`config.mk`:
```
export PLATFORM = asap7
export DESIGN_NAME = mem_arbiter
export DESIGN_NICKNAME = d
export VERILOG_FILES = /design/src/rtl/lib_cpu.sv /design/src/rtl/rr_pick2.sv /design/src/rtl/mem_arbiter.sv
export SDC_FILE = /design/constraint.sdc
export NUM_CORES = 1
export LEC_CHECK = 0
export CELL_PAD_IN_SITES_DETAIL_PLACEMENT = 1
export CELL_PAD_IN_SITES_GLOBAL_PLACEMENT = 1
export CORE_UTILIZATION = 50
export CORNER = TC
export CTS_CLUSTER_SIZE = 28
export DETAILED_ROUTE_END_ITERATION = 10
export DONT_BUFFER_PORTS = 1
export MAX_ROUTING_LAYER = M5
export PLACE_DENSITY = 0.94
export SLEW_MARGIN = 25
export SYNTH_ARGS = -nofsm -noshare
export SYNTH_HDL_FRONTEND = slang
export SYNTH_SLANG_ARGS = --single-unit
```
`constraint.sdc`:
```
# times in ps, capacitances in fF
create_clock -name clk -period 569 [get_ports clk]
set_input_delay 28.45 -clock clk [delete_from_list [all_inputs] [get_ports clk]]
set_output_delay 28.45 -clock clk [all_outputs]
set_load 2 [all_outputs]
```
`src/rtl/lib_cpu.sv`:
```
// Shared types for the multicycle core: memory arbiter FSM states and requester ids.
package lib_cpu;

    typedef enum logic [1:0] {
        IDLE,
        ISSUE,
        WAIT,
        DONE
    } ARB_STATE;

    typedef enum logic {
        CPU    = 1'b0,
        LOADER = 1'b1
    } REQ_ID;

endpackage

```
`src/rtl/rr_pick2.sv`:
```
// Combinational two-way picker: round-robin on ties, or fixed CPU priority when prio_mode is set.
module rr_pick2
    import lib_cpu::*;
(
    input  logic [1:0] req,
    input  logic       last,
    input  logic       prio_mode,
    output REQ_ID      winner,
    output logic       any
);

    always_comb begin
        any    = |req;
        winner = CPU;
        if (req == 2'b11) begin
            winner = prio_mode ? CPU : REQ_ID'(~last);
        end else if (req[1]) begin
            winner = LOADER;
        end
    end

endmodule

```
`src/rtl/mem_arbiter.sv`:
```
// Serialises CPU and loader transactions onto a fixed-latency synchronous memory.
// Define MEM_ARB_CPU_PRIO_EN for fixed CPU priority instead of round-robin.
module mem_arbiter
    import lib_cpu::*;
#(
    parameter int unsigned ADDR_W  = 32,
    parameter int unsigned DATA_W  = 32,
    parameter int unsigned MEM_LAT = 1
) (
    input  logic              clk,
    input  logic              reset_n,
    input  logic              req0,
    input  logic              we0,
    input  logic [ADDR_W-1:0] addr0,
    input  logic [DATA_W-1:0] wdata0,
    output logic              gnt0,
    output logic              done0,
    output logic [DATA_W-1:0] rdata0,
    input  logic              req1,
    input  logic              we1,
    input  logic [ADDR_W-1:0] addr1,
    input  logic [DATA_W-1:0] wdata1,
    output logic              gnt1,
    output logic              done1,
    output logic [DATA_W-1:0] rdata1,
    output logic              mem_re,
    output logic              mem_we,
    output logic [ADDR_W-1:0] mem_addr,
    output logic [DATA_W-1:0] mem_wdata,
    input  logic [DATA_W-1:0] mem_rdata
);

    if (MEM_LAT < 1) begin : g_bad_lat
        $error("mem_arbiter: MEM_LAT must be >= 1");
    end

    localparam int unsigned      CntW    = (MEM_LAT > 1) ? $clog2(MEM_LAT) : 1;
    localparam logic [CntW-1:0]  CntLoad = CntW'(MEM_LAT - 1);

`ifdef MEM_ARB_CPU_PRIO_EN
    localparam logic PrioMode = 1'b1;
`else
    localparam logic PrioMode = 1'b0;
`endif

    ARB_STATE          state_q, state_d;
    REQ_ID             win_q, win_d;
    logic              we_q, we_d;
    logic [CntW-1:0]   cnt_q, cnt_d;
    logic              rr_last_q, rr_last_d;
    logic [ADDR_W-1:0] mem_addr_q, mem_addr_d;
    logic [DATA_W-1:0] mem_wdata_q, mem_wdata_d;
    logic [DATA_W-1:0] rdata0_q, rdata0_d;
    logic [DATA_W-1:0] rdata1_q, rdata1_d;

    REQ_ID pick_win;
    logic  pick_any;

    rr_pick2 u_pick (
        .req       ({req1, req0}),
        .last      (rr_last_q),
        .prio_mode (PrioMode),
        .winner    (pick_win),
        .any       (pick_any)
    );

    always_comb begin
        state_d     = state_q;
        win_d       = win_q;
        we_d        = we_q;
        cnt_d       = cnt_q;
        rr_last_d   = rr_last_q;
        mem_addr_d  = mem_addr_q;
        mem_wdata_d = mem_wdata_q;
        rdata0_d    = rdata0_q;
        rdata1_d    = rdata1_q;
        unique case (state_q)
            IDLE: begin
                if (pick_any) begin
                    win_d       = pick_win;
                    we_d        = (pick_win == LOADER) ? we1 : we0;
                    mem_addr_d  = (pick_win == LOADER) ? addr1 : addr0;
                    mem_wdata_d = (pick_win == LOADER) ? wdata1 : wdata0;
                    state_d     = ISSUE;
                end
            end
            ISSUE: begin
                if (we_q) begin
                    state_d = DONE;
                end else begin
                    cnt_d   = CntLoad;
                    state_d = WAIT;
                end
            end
            WAIT: begin
                if (cnt_q == '0) begin
                    if (win_q == LOADER) begin
                        rdata1_d = mem_rdata;
                    end else begin
                        rdata0_d = mem_rdata;
                    end
                    state_d = DONE;
                end else begin
                    cnt_d = cnt_q - 1'b1;
                end
            end
            DONE: begin
`ifndef MEM_ARB_CPU_PRIO_EN
                rr_last_d = win_q;
`endif
                state_d = IDLE;
            end
            default: state_d = IDLE;
        endcase
    end

    always_ff @(posedge clk) begin
        if (!reset_n) begin
            state_q     <= IDLE;
            win_q       <= CPU;
            we_q        <= 1'b0;
            cnt_q       <= '0;
            rr_last_q   <= 1'b1;
            mem_addr_q  <= '0;
            mem_wdata_q <= '0;
            rdata0_q    <= '0;
            rdata1_q    <= '0;
        end else begin
            state_q     <= state_d;
            win_q       <= win_d;
            we_q        <= we_d;
            cnt_q       <= cnt_d;
            rr_last_q   <= rr_last_d;
            mem_addr_q  <= mem_addr_d;
            mem_wdata_q <= mem_wdata_d;
            rdata0_q    <= rdata0_d;
            rdata1_q    <= rdata1_d;
        end
    end

    // Grants span ISSUE..DONE; strobes and done are pure decodes of the registered state.
    always_comb begin
        gnt0      = (state_q != IDLE) && (win_q == CPU);
        gnt1      = (state_q != IDLE) && (win_q == LOADER);
        done0     = (state_q == DONE) && (win_q == CPU);
        done1     = (state_q == DONE) && (win_q == LOADER);
        mem_re    = (state_q == ISSUE) && !we_q;
        mem_we    = (state_q == ISSUE) && we_q;
        mem_addr  = mem_addr_q;
        mem_wdata = mem_wdata_q;
        rdata0    = rdata0_q;
        rdata1    = rdata1_q;
    end

endmodule

```
* Yosys cells after proc, flatten, opt, wreduce, memory -nomap -nowiden
Cells that the tools add are included.
** Cells by class
- $add $sub $neg :: 1
- Equality and inequality tests :: 7
- Multiplexer cells :: 12
- Bitwise gates (word level) :: 3
- Reductions and logical operators :: 16
** Operator list (number)
- 2-to-1 mux 32 bit :: 2
- one-hot mux 2 bit (4 select lines) :: 1
- == test 2 bit, second input constant :: 3
- logical AND 1 bit :: 6
- 2-to-1 mux 1 bit :: 6
- inequality test 2 bit, second input constant :: 3
- AND reduction 2 bit :: 3
- AND reduction 3 bit :: 2
- 2-to-1 mux 2 bit :: 2
- nonzero test 2 bit :: 2
- inverter 1 bit :: 3
- == test 2 x 1 -> 1 bit, second input constant :: 1
- logical NOT 2 bit :: 1
- one-hot mux 1 bit (2 select lines) :: 1
- OR reduction 2 bit :: 1
- logical NOT 1 bit :: 1
- subtractor 1 bit, second input constant :: 1
** Storage, ports and cells
- Register bits :: 134
- Bits of input ports :: 166

* Logic depth before layout (Yosys ltp)
Gate-level depths: netlist of the first run.
- Depth in word-level cells :: 3
- Gate-level depth with buffers :: 7

* Cells and area by module
A second synthesis of the first run with hierarchy kept.
** Unflattened totals
- Cell total of the unflattened synthesis :: 681
- Area, all modules :: 90.775 um^2
** Modules (own cells, without submodules)
- mem_arbiter :: times used 1, cells each 678, area each 90.425 um^2, seq. area each 38.783 um^2
- rr_pick2 :: times used 1, cells each 3, area each 0.350 um^2, seq. area each 0.000 um^2

* Least setup slack after synthesis of the first run
No wires, ideal clock.
- Kind :: register -> register
- Start point :: reg state_q[0]
- End point :: reg rdata1_q[10], in the netlist rdata1[10]
- Library setup time :: 20.1 ps
- Arrival time :: 224.9 ps
- Data required time :: 548.9 ps
- Setup slack :: 324.0 ps
- Cell stages (with the launch flop) :: 7
- Path buffers :: 2
- Clock period less this slack :: 245.0 ps
- Cell sequence :: DFFHQNx1 > INVx1 > OR3x1 > BUFx3 > BUFx3 > NAND2x1 > OA211x2
** On the way
- Word-level cells in the longest chain between the ends :: 2
** Ends and longest elaborated chain
- start: declaration :: line mem_arbiter.sv:46 : ARB_STATE state_q, state_d;
- start signal: assignment :: line mem_arbiter.sv:129 : state_q <= state_d;
- == test 2 bit :: line mem_arbiter.sv:77 : unique case (state_q)
- AND reduction 3 bit (no line)
- end signal: assignment :: line mem_arbiter.sv:137 : rdata1_q <= rdata1_d;
- end: declaration :: line mem_arbiter.sv:54 : logic [DATA_W-1:0] rdata1_q, rdata1_d;
Every way passes these cells.
A chain may end at the register's enable or synchronous reset.

* Worst setup path after layout of the first run
- Start point :: reg state_q[0]
- End point :: reg rdata0_q[23], in the netlist rdata0[23]
** On the way
- Word-level cells in the longest chain between the ends :: 2
** Ends and longest elaborated chain
- == test 2 bit :: line mem_arbiter.sv:77
- AND reduction 3 bit (no line)
- end signal: assignment :: line mem_arbiter.sv:136 : rdata0_q <= rdata0_d;
- end: declaration :: line mem_arbiter.sv:53 : logic [DATA_W-1:0] rdata0_q, rdata0_d;
Every way passes these cells.

==> key figures, run 1 <==
Timing
  – Final Hold Fails: 25
  – Final setup viols: 0
  – Fmax: 2620 MHz
  – Hold_ws: -3.40 ps
  – Final Max Slew Viols: 27
  – Period minus WS final: 382 ps
  – Unrepaired setup endpoints after global routing: false
  – Setup Total Neg Slack: 0 ps
  – Relative max-transition margin: -0.0555
  – Setup Skew: 4.64 ps
  – Post-route clock period utilization: 0.672
  – Slew @ Worst Pin: about 340 ps
  – Worst Slack Setup Final: 187 ps

Clock tree
  – CTS Sinks: roughly 130
  – TritonCTS clock tree: done
  – TritonCTS Buffers: 17
  – Worst-skew pair later-pin latency: 83 ps
  – Max Buffers Root-to-Sink: 2
  – Root buf cell: BUFx4
  – H-tree depth: 4
  – Clock transition at the registers of the reported paths: 17 ps

Power
  – Pwr dens: 7570 nW/µm²
  – Leakage: between 100 and 150 nW
  – Worst IR Drop VDD: 2.58 mV
  – Tot Pwr: 0.916 mW

Layout
  – Leading cell type in the layout, fill and taps excluded: BUFx2
  – Footprint of the multi-input gates: roughly 40 µm²
  – Nets: between 1,000 and 1,500
  – Sequential Area: 38.8 µm²
  – P&R area growth vs syn: 35.9%
  – Layout Cells excl Fill: 1,174
  – ANT cells: 0
  – Most frequent cells in the layout: 359 x BUFx2, 135 x INVx1, 133 x DFFHQNx1
  – Fill count: 1,465
  – Share of cells above drive strength 1: 0.558

Drt
  – Routed Antenna Nets: 0
  – First drt pass iteration count: 4
  – Routed len/inst: 2.82 µm
  – Via count: 8,328
  – Remaining DRCs: 0
  – Initial DRC count: roughly 210
  – Drt total wl: 3.32 mm
  – DR vias/cell: 7.09

GRT
  – M4 GRT Util: 0.0712
  – Largest net degree at the start of global routing: 134
  – First-pass GRT wire length: 3.96 mm
  – Busiest metal layer after global routing: M3
  – GRT overflow: 0
  – Number of global-route vias before repair: around 7,200
  – Global-route M2 utilization: 0.261
  – M3 GRT Util: 0.277
  – Tot GR Track Use: 0.178

Floorplan
  – Die Ht: about 15 µm
  – I/O pins: 300
  – Initial Util: 0.507
  – Die W: 15.3 µm
  – Placeable Area: 176 µm²
  – Site Rows: 49
  – Die area: 236 µm²

Flow run
  – Max_cap viols: 0

Worst setup path
  – Setup CP Type: flop to flop
  – Reg2reg start: state_q[0]
  – WP data arrival: 460 ps
  – Worst reg2reg endpoint: rdata0[23]
  – Crit end category: flop
  – Crit-path slowest cell: OR3x1
  – R2R Setup Slk: 187 ps
  – Worst Path Required: 647 ps
  – Startpoint Class: flop
  – Worst Setup EP: rdata0[23]
  – Crit path cell chain: INVx1, OR3x1, BUFx6f, NAND2x1, OA211x2, BUFx2
  – Crit path launch: state_q[0]
  – Crit-path max FO: 40
  – Worst r2r path cells: 6
  – Critical Path Max Stage Delay: between 100 and 150 ps

Synthesis
  – Mean Syn Cell Area: 0.121 µm²
  – #FFs+latches synth: 133
  – Post-Synthesis Cells: 734
  – Synth cell types: 19
  – Mapped Nets: 900
  – Sequential area share after synthesis: 0.435
  – Synth Cell Area: 89.1 µm²
  – Synth Flop Type: DFFHQNx1
  – Synth async-reset ratio: 0
  – Warnings from Yosys: 1

Outcome
  – Outcome: finished with violations
  – Failing checks: negative hold slack, max-slew violations

Placement
  – Post-Place Cells: 780
  – IO Port Bufs: 0
  – Pre-CTS WS: 220 ps
  – DP HPWL: between 1.5 and 2 mm
  – GPL Wtd Cong: 0.642

Hold path
  – Hold Crit Class: primary input to flop
## cell type report
cell class,count,area share
multi-input combinational,409,0.329
sequential,133,0.320
timing repair buffer,367,0.227
inverter,135,0.0488
clock buffer,23,0.0411
tap,98,0.0236
clock inverter,9,0.0107
## registers in the layout (all words and copies together) (netlist names)
name and flops:
mem_addr 32, mem_wdata 32, rdata0 32, rdata1 32
rr_last_q 1, state_q 2, we_q 1, win_q 1
## cells by family after synthesis
group	count (synthesis)	share of synthesized area
simple gates	207	0.204
compound gates	201	0.241
buf+inv	192	0.118
flops	133	0.435
xor+xnor	1	0.00180
## critical path, delay by kind of cell (launching register included)
family / cells / cell delay (ps)
compound gates: 1 / 38
buf+inv: 3 / 123
flops: 1 / 74
simple gates: 2 / 128
## worst min-delay path by stage
stage,startpoint,to,slack [ps],cells past startpoint
5_1_grt,wdata1[31],mem_wdata[31],-8,3
4_1_cts,wdata0[30],mem_wdata[30],-23,2
6_report,addr1[15],mem_addr[15],-3,3
3_3_place_gp,reset_n,rr_last_q,40,1
2_1_floorplan,mem_rdata[0],rdata0[0],48,1
3_5_place_dp,reset_n,rr_last_q,39,1
## cell usage after synthesis (all sizes together) (2+ instances only)
library cell | number | area [µm²]
AND2 | 69 | 6.09
AND3 | 3 | 0.262
AO21 | 67 | 5.86
BUF | 57 | 4.58
DFFHQN | 133 | 38.8
INV | 135 | 5.90
NAND2 | 129 | 11.3
NOR2 | 2 | 0.175
OA211 | 129 | 15.0
OAI21 | 2 | 0.233
OR3 | 4 | 0.350
## layer usage
layer / wire [µm] / vias to the layer above
M4: 393 / 196
M7: 0 / -
M1: - / 3018
M3: 1690 / 770
M2: 1010 / 4344
M6: 0 / 0
M5: 226 / 0
## repair_timing
item	CTS	global route
setup buffers	0	0
hold endpoints to repair	133	65
hold buffers	164	196
## report_power, final
group          internal [mW]  total (mW)  switching (mW)  leakage, nW
logic                  0.125       0.243           0.118         70.4
clock network          0.192       0.320           0.128         8.60
registers              0.327       0.353          0.0266         29.8
total                  0.643       0.916           0.273          109
## stage by stage
step / cell area (µm²) / util
after global routing: 121 / 0.689
final: 121 / 0.689
after floorplan: 89.1 / -
after detailed placement: 88.0 / 0.501
after CTS: 106 / 0.605
after global placement: 88.0 / 0.501
No activity file was read; power rests on OpenSTA's default activity.
==> run 2: changes to the inputs <==
- CORE_UTILIZATION: 50 -> 47
- PLACE_DENSITY: 0.94 -> 0.9
- clock period: 569 -> 360 ps (I/O delays scaled with it)
==> run 2 against run 1 <==
  * The flow finishes with violations (negative hold slack)
  * Design area up 1.2%
  * Via count fell by 1.3%
  * Non-clock buffer count up 3
  * Total power rose by 63%
  * Sequential cell count stayed put
  * Sequential power is 58% higher
  * Sequential share of layout area shrank 0.38 points
  * Critical path depth is the same
  * Wire length fell by 0.57%
  * Critical endpoint is now mem_wdata[2]
  * Largest power group unchanged
  * Highest routed layer unchanged
==> key figures, run 2 (synthesis gave the netlist of run 1 again) <==
GRT
  – First-pass GRT wire length: 3.95 mm (-0.23%)
  – Largest net degree at the start of global routing: 134 (unchanged)
  – Tot GR Track Use: 0.166 (-0.0121)
  – Number of global-route vias before repair: 7,193 (-0.28%)
  – GRT overflow: 0 (unchanged)

Layout
  – Most frequent cells in the layout: 360 x BUFx2, 135 x INVx1, 133 x DFFHQNx1
  – Leading cell type in the layout, fill and taps excluded: BUFx2
  – P&R area growth vs syn: 37.6%
  – Share of cells above drive strength 1: 0.559 (+0.00123)
  – Final Cell Area: 123 µm² (+1.2%)
  – Nets: 1,232 (+0.24%)
  – ANT cells: 0 (unchanged)
  – Fill count: 1,493 (+1.9%)

Drt
  – DR vias/cell: 6.97 (-1.7%)
  – Remaining DRCs: 0 (unchanged)
  – DR WL M3: 1.68 mm (-0.47%)
  – Drt total wl: 3.30 mm (-0.57%)
  – M2 WL: 1.01 mm (+0.50%)
  – Top sig layer: M5
  – Routed len/inst: 2.80 µm (-0.99%)
  – Initial DRC count: 214 (+1.4%)
  – First drt pass iteration count: 4 (unchanged)
  – Routed Antenna Nets: 0 (unchanged)
  – M4 Wirelength: 389 µm (-1.0%)
  – Via count: 8,222 (-1.3%)

Clock tree
  – Worst-skew pair later-pin latency: 84 ps (about the same)
  – Root buf cell: BUFx4
  – Clock transition at the registers of the reported paths: 17 ps (about the same)
  – Max Buffers Root-to-Sink: 2 (unchanged)
  – CTS Sinks: 133 (unchanged)
  – TritonCTS Buffers: 17 (unchanged)
  – Setup repair bufs after CTS: 0 (unchanged)
  – H-tree depth: 4 (unchanged)
  – TritonCTS clock tree: done
  – Hold-fix buffers at CTS: 164 (unchanged)

Placement
  – Pre-CTS WS: 74.2 ps (-146 ps)
  – DP HPWL: 1.58 mm (-0.40%)
  – Placed Instance Area: 88.6 µm² (+0.73%)
  – IO Port Bufs: 0 (unchanged)
  – GPL Wtd Cong: 0.623 (-2.9%)

Timing
  – Worst Slack Setup Final: 21.7 ps (-165 ps)
  – Setup Skew: 5.70 ps (+1.06 ps)
  – Period minus WS final: 338 ps (-44.0 ps)
  – Final setup viols: 0 (unchanged)
  – Slew @ Worst Pin: 193 ps (-145 ps)
  – Final Hold Fails: 62 (+150%)
  – Unrepaired setup endpoints after global routing: false
  – Post-route clock period utilization: 0.940 (+0.268)
  – Fmax: 2960 MHz (+13%)
  – Final Max Slew Viols: 0 (-100%)
  – Setup Total Neg Slack: 0 ps (unchanged)
  – Relative max-transition margin: 0.398 (+0.453)
  – Hold_ws: -15.4 ps (-12.0 ps)

Outcome
  – Outcome: finished with violations
  – Failing checks: negative hold slack

Floorplan
  – Die W: 15.8 µm (+2.7%)
  – Die area: 249 µm² (+5.5%)
  – Initial Util: 0.481 (-0.0258)
  – Site Rows: 50 (+2.0%)
  – I/O pins: 300 (unchanged)
  – Die Ht: 15.8 µm (+2.7%)
  – Placeable Area: 185 µm² (+5.4%)

Worst setup path
  – Startpoint Class: flop
  – WP data arrival: 408 ps (-52 ps)
  – Crit-path max FO: 81 (+100%)
  – Setup CP Type: flop to flop
  – Crit end category: flop
  – Worst Path Required: 430 ps (-217 ps)

Hold path
  – Hold Crit Class: primary input to flop

Power
  – Pwr dens: 12,200 nW/µm² (+61%)
  – Leakage: 112 nW (+2.6%)
  – Tot Pwr: 1.49 mW (+63%)
  – Worst IR Drop VDD: 4.16 mV (+61%)

Flow run
  – Max_cap viols: 0 (unchanged)
[run 2: area by class of cell]
| class | instances | area, µm² | area share |
|---|---|---|---|
| well taps | 100 | 2.92 | 0.0238 |
| clock buffers | 21 | 5.12 | 0.0418 |
| inverters | 135 | 5.90 | 0.0482 |
| flip-flops and latches | 133 | 38.8 | 0.317 |
| clock inverters | 11 | 2.36 | 0.0193 |
| multi-input cells | 409 | 39.8 | 0.325 |
| repair buffers | 370 | 27.6 | 0.225 |
[run 2: worst paths after layout]
check	start	end	slack (ps)	cells past startpoint
worst min-delay path	addr1[30]	mem_addr[30]	-15	3
worst max-delay path	state_q[1]	mem_wdata[2]	22	6
worst max register to register	state_q[1]	mem_wdata[2]	22	6
worst min register to register	rdata0[4]	rdata0[4]	85	2
[run 2: where the power goes]
group          internal, mW  switching [mW]  leakage [nW]
clock                 0.327           0.223          9.61
combinational         0.196           0.186          72.2
sequential            0.515          0.0412          29.8
[run 2: per-layer routing]
metal,up-vias,track usage
M4,195,0.0653
M5,0,0.0587
M1,3024,-
M2,4312,0.241
M7,-,-
M6,0,-
M3,691,0.259
[run 2: worst max-delay path: stages, from the launching register on]
cell      delay [ps]
DFFHQNx1          83
AND2x4            33
OAI21x1           18
BUFx10            35
NAND2x1           43
OA211x2           35
BUFx2             19
[run 2: metrics by stage]
step           cells   util
2_1_floorplan    734      -
3_3_place_gp     786  0.479
3_5_place_dp     786  0.479
4_1_cts          982  0.584
5_1_grt         1179  0.662
6_report        1179  0.662
==> run 3: changes to the inputs <==
- CELL_PAD_IN_SITES_GLOBAL_PLACEMENT: 1 -> 2
- CORE_UTILIZATION: 47 -> 37
- PLACE_DENSITY: 0.9 -> 0.89
==> run 3 against run 2 <==
  * The run still ends with negative hold slack unresolved
  * Register-to-register slack better by 18 ps
  * Total power is 2.3% lower
  * Sequential cell count stayed put
  * Combinational power is 2% lower
  * Final cell count is 1.9% higher
  * Design area is 0.12% higher
  * Critical endpoint is now mem_addr[6]
==> key figures, run 3 (synthesis gave the netlist of run 1 again) <==
Hold path
  – Hold Crit Class: primary input to flop

Layout
  – Leading cell type in the layout, fill and taps excluded: BUFx2
  – Fill count: 1,692 (+13%)
  – Share of cells above drive strength 1: 0.562 (+0.00325)
  – Final Cell Area: 123 µm² (+0.12%)
  – ANT cells: 0 (unchanged)
  – P&R area growth vs syn: 37.7%
  – Most frequent cells in the layout: 369 x BUFx2, 135 x INVx1, 133 x DFFHQNx1
  – Nets: 1,240 (+0.65%)

Timing
  – Fmax: 3120 MHz (+5.5%)
  – Relative max-transition margin: 0.346 (-0.0522)
  – Setup Total Neg Slack: 0 ps (unchanged)
  – Post-route clock period utilization: 0.891 (-0.0492)
  – Final Hold Fails: 59 (-4.8%)
  – Slew @ Worst Pin: 209 ps (+16.7 ps)
  – Unrepaired setup endpoints after global routing: false
  – Setup Skew: 8.91 ps (+3.21 ps)
  – Final Max Slew Viols: 0 (unchanged)
  – Final setup viols: 0 (unchanged)
  – Period minus WS final: 321 ps (-17.7 ps)
  – Hold_ws: -18.0 ps (-2.60 ps)

Worst setup path
  – Crit end category: flop
  – Crit-path max FO: 102 (+26%)
  – Setup CP Type: flop to flop
  – Startpoint Class: flop
  – Worst Path Required: 441 ps (+11 ps)
  – WP data arrival: 401 ps (-7 ps)

Drt
  – First drt pass iteration count: 4 (unchanged)
  – Remaining DRCs: 0 (unchanged)
  – Initial DRC count: 96 (-55%)
  – Drt total wl: 2.94 mm (-11%)
  – Routed Antenna Nets: 0 (unchanged)
  – Via count: 7,802 (-5.1%)
  – DR vias/cell: 6.50 (-6.8%)
  – Routed len/inst: 2.44 µm (-13%)

Floorplan
  – Die area: 307 µm² (+23%)
  – Placeable Area: 238 µm² (+28%)
  – Die W: 17.5 µm (+11%)
  – I/O pins: 300 (unchanged)
  – Initial Util: 0.375 (-0.106)
  – Die Ht: 17.5 µm (+11%)
  – Site Rows: 57 (+14%)

Power
  – Leakage: 111 nW (-0.58%)
  – Int Pwr: 1.02 mW (-1.5%)
  – Sw frac: 0.297 (-0.00587)
  – Pwr dens: 11,900 nW/µm² (-2.4%)
  – Worst IR Drop VDD: 3.59 mV (-14%)
  – Seq pwr share: 0.381 (+0.007)
  – Combinational cell fraction of total power: 0.259 (+0.002)
  – Clock power frac: 0.360 (-0.009)
  – Net Switching: 0.431 mW (-4.2%)

Clock tree
  – H-tree depth: 4 (unchanged)
  – Max Buffers Root-to-Sink: 2 (unchanged)
  – Setup repair bufs after CTS: 0 (unchanged)
  – Root buf cell: BUFx4
  – Clock transition at the registers of the reported paths: 17 ps (about the same)
  – TritonCTS Buffers: 17 (unchanged)
  – Hold-fix buffers at CTS: 168 (+2.4%)
  – CTS Sinks: 133 (unchanged)
  – TritonCTS clock tree: done
  – Worst-skew pair later-pin latency: 87 ps (+3 ps)

Outcome
  – Failing checks: negative hold slack
  – Outcome: finished with violations

Flow run
  – Max_cap viols: 0 (unchanged)

Placement
  – GPL Wtd Cong: 0.595 (-4.4%)
  – DP HPWL: 1.52 mm (-3.8%)
  – IO Port Bufs: 0 (unchanged)
  – Placed Instance Area: 88.9 µm² (+0.30%)

GRT
  – Largest net degree at the start of global routing: 134 (unchanged)
  – Tot GR Track Use: 0.125 (-0.0410)
  – First-pass GRT wire length: 3.71 mm (-6.1%)
  – GRT overflow: 0 (unchanged)
  – Number of global-route vias before repair: 6,948 (-3.4%)
-- run 3: changes by cell type in the layout (fill, tap and decap cells not counted), moves of 2 or more --
cell          delta
INVx3            +2
INVx8            -2
BUFx2            +9
CKINVDCx5p33     -3
-- run 3: critical path, stage by stage (launching register included) --
cell      delay, ps
DFFHQNx1         83
AND2x4           32
OAI21x1          15
BUFx10           41
AO21x1           41
BUFx2            20
OA211x2          30
BUFx2            21
-- run 3: power by group through the flow --
stage               combinational, mW  sequential [mW]  clock [mW]
floorplan                       0.253            0.561           0
global placement                0.258            0.566           0
detailed placement              0.260            0.566           0
CTS                             0.304            0.552       0.527
global route                    0.395            0.556       0.541
finish                          0.377            0.554       0.524
-- run 3: metrics by stage --
step | std cells | power [mW] | utilization | setup slack, ps
4_1_cts | 999 | 1.38 | 0.454 | 73.5
3_3_place_gp | 799 | 0.824 | 0.374 | 93.0
6_report | 1201 | 1.46 | 0.516 | 39.4
5_1_grt | 1201 | 1.49 | 0.516 | 32.2
3_5_place_dp | 799 | 0.827 | 0.374 | 87.8
2_1_floorplan | 734 | 0.814 | - | 115
-- run 3: layout make-up --
class | count | area [µm²] | share of cell area
timing repair buffer | 378 | 28.1 | 0.229
multi-input combinational | 409 | 39.8 | 0.325
inverter | 135 | 5.90 | 0.0481
clock inverter | 11 | 1.82 | 0.0149
tap | 114 | 3.32 | 0.0271
sequential | 133 | 38.8 | 0.316
clock buffer | 21 | 4.88 | 0.0398
-- run 3: per-layer routing --
layer / part of all wire / up-vias / global-route usage / wire (µm)
M1: - / 3040 / - / -
M2: 0.33 / 4031 / 0.205 / 973
M3: 0.48 / 559 / 0.172 / 1410
M4: 0.12 / 172 / 0.0535 / 360
M5: 0.064 / 0 / 0.0451 / 189
M6: 0 / 0 / - / 0
M7: 0 / - / - / 0
-- run 3: worst paths after layout --
path,start,to,slack [ps],cells after the start
min reg2reg,rdata0[30],rdata0[30],83,2
min,wdata0[29],mem_wdata[29],-18,3
max reg2reg,state_q[1],mem_addr[6],39,7
max,state_q[1],mem_addr[6],39,7
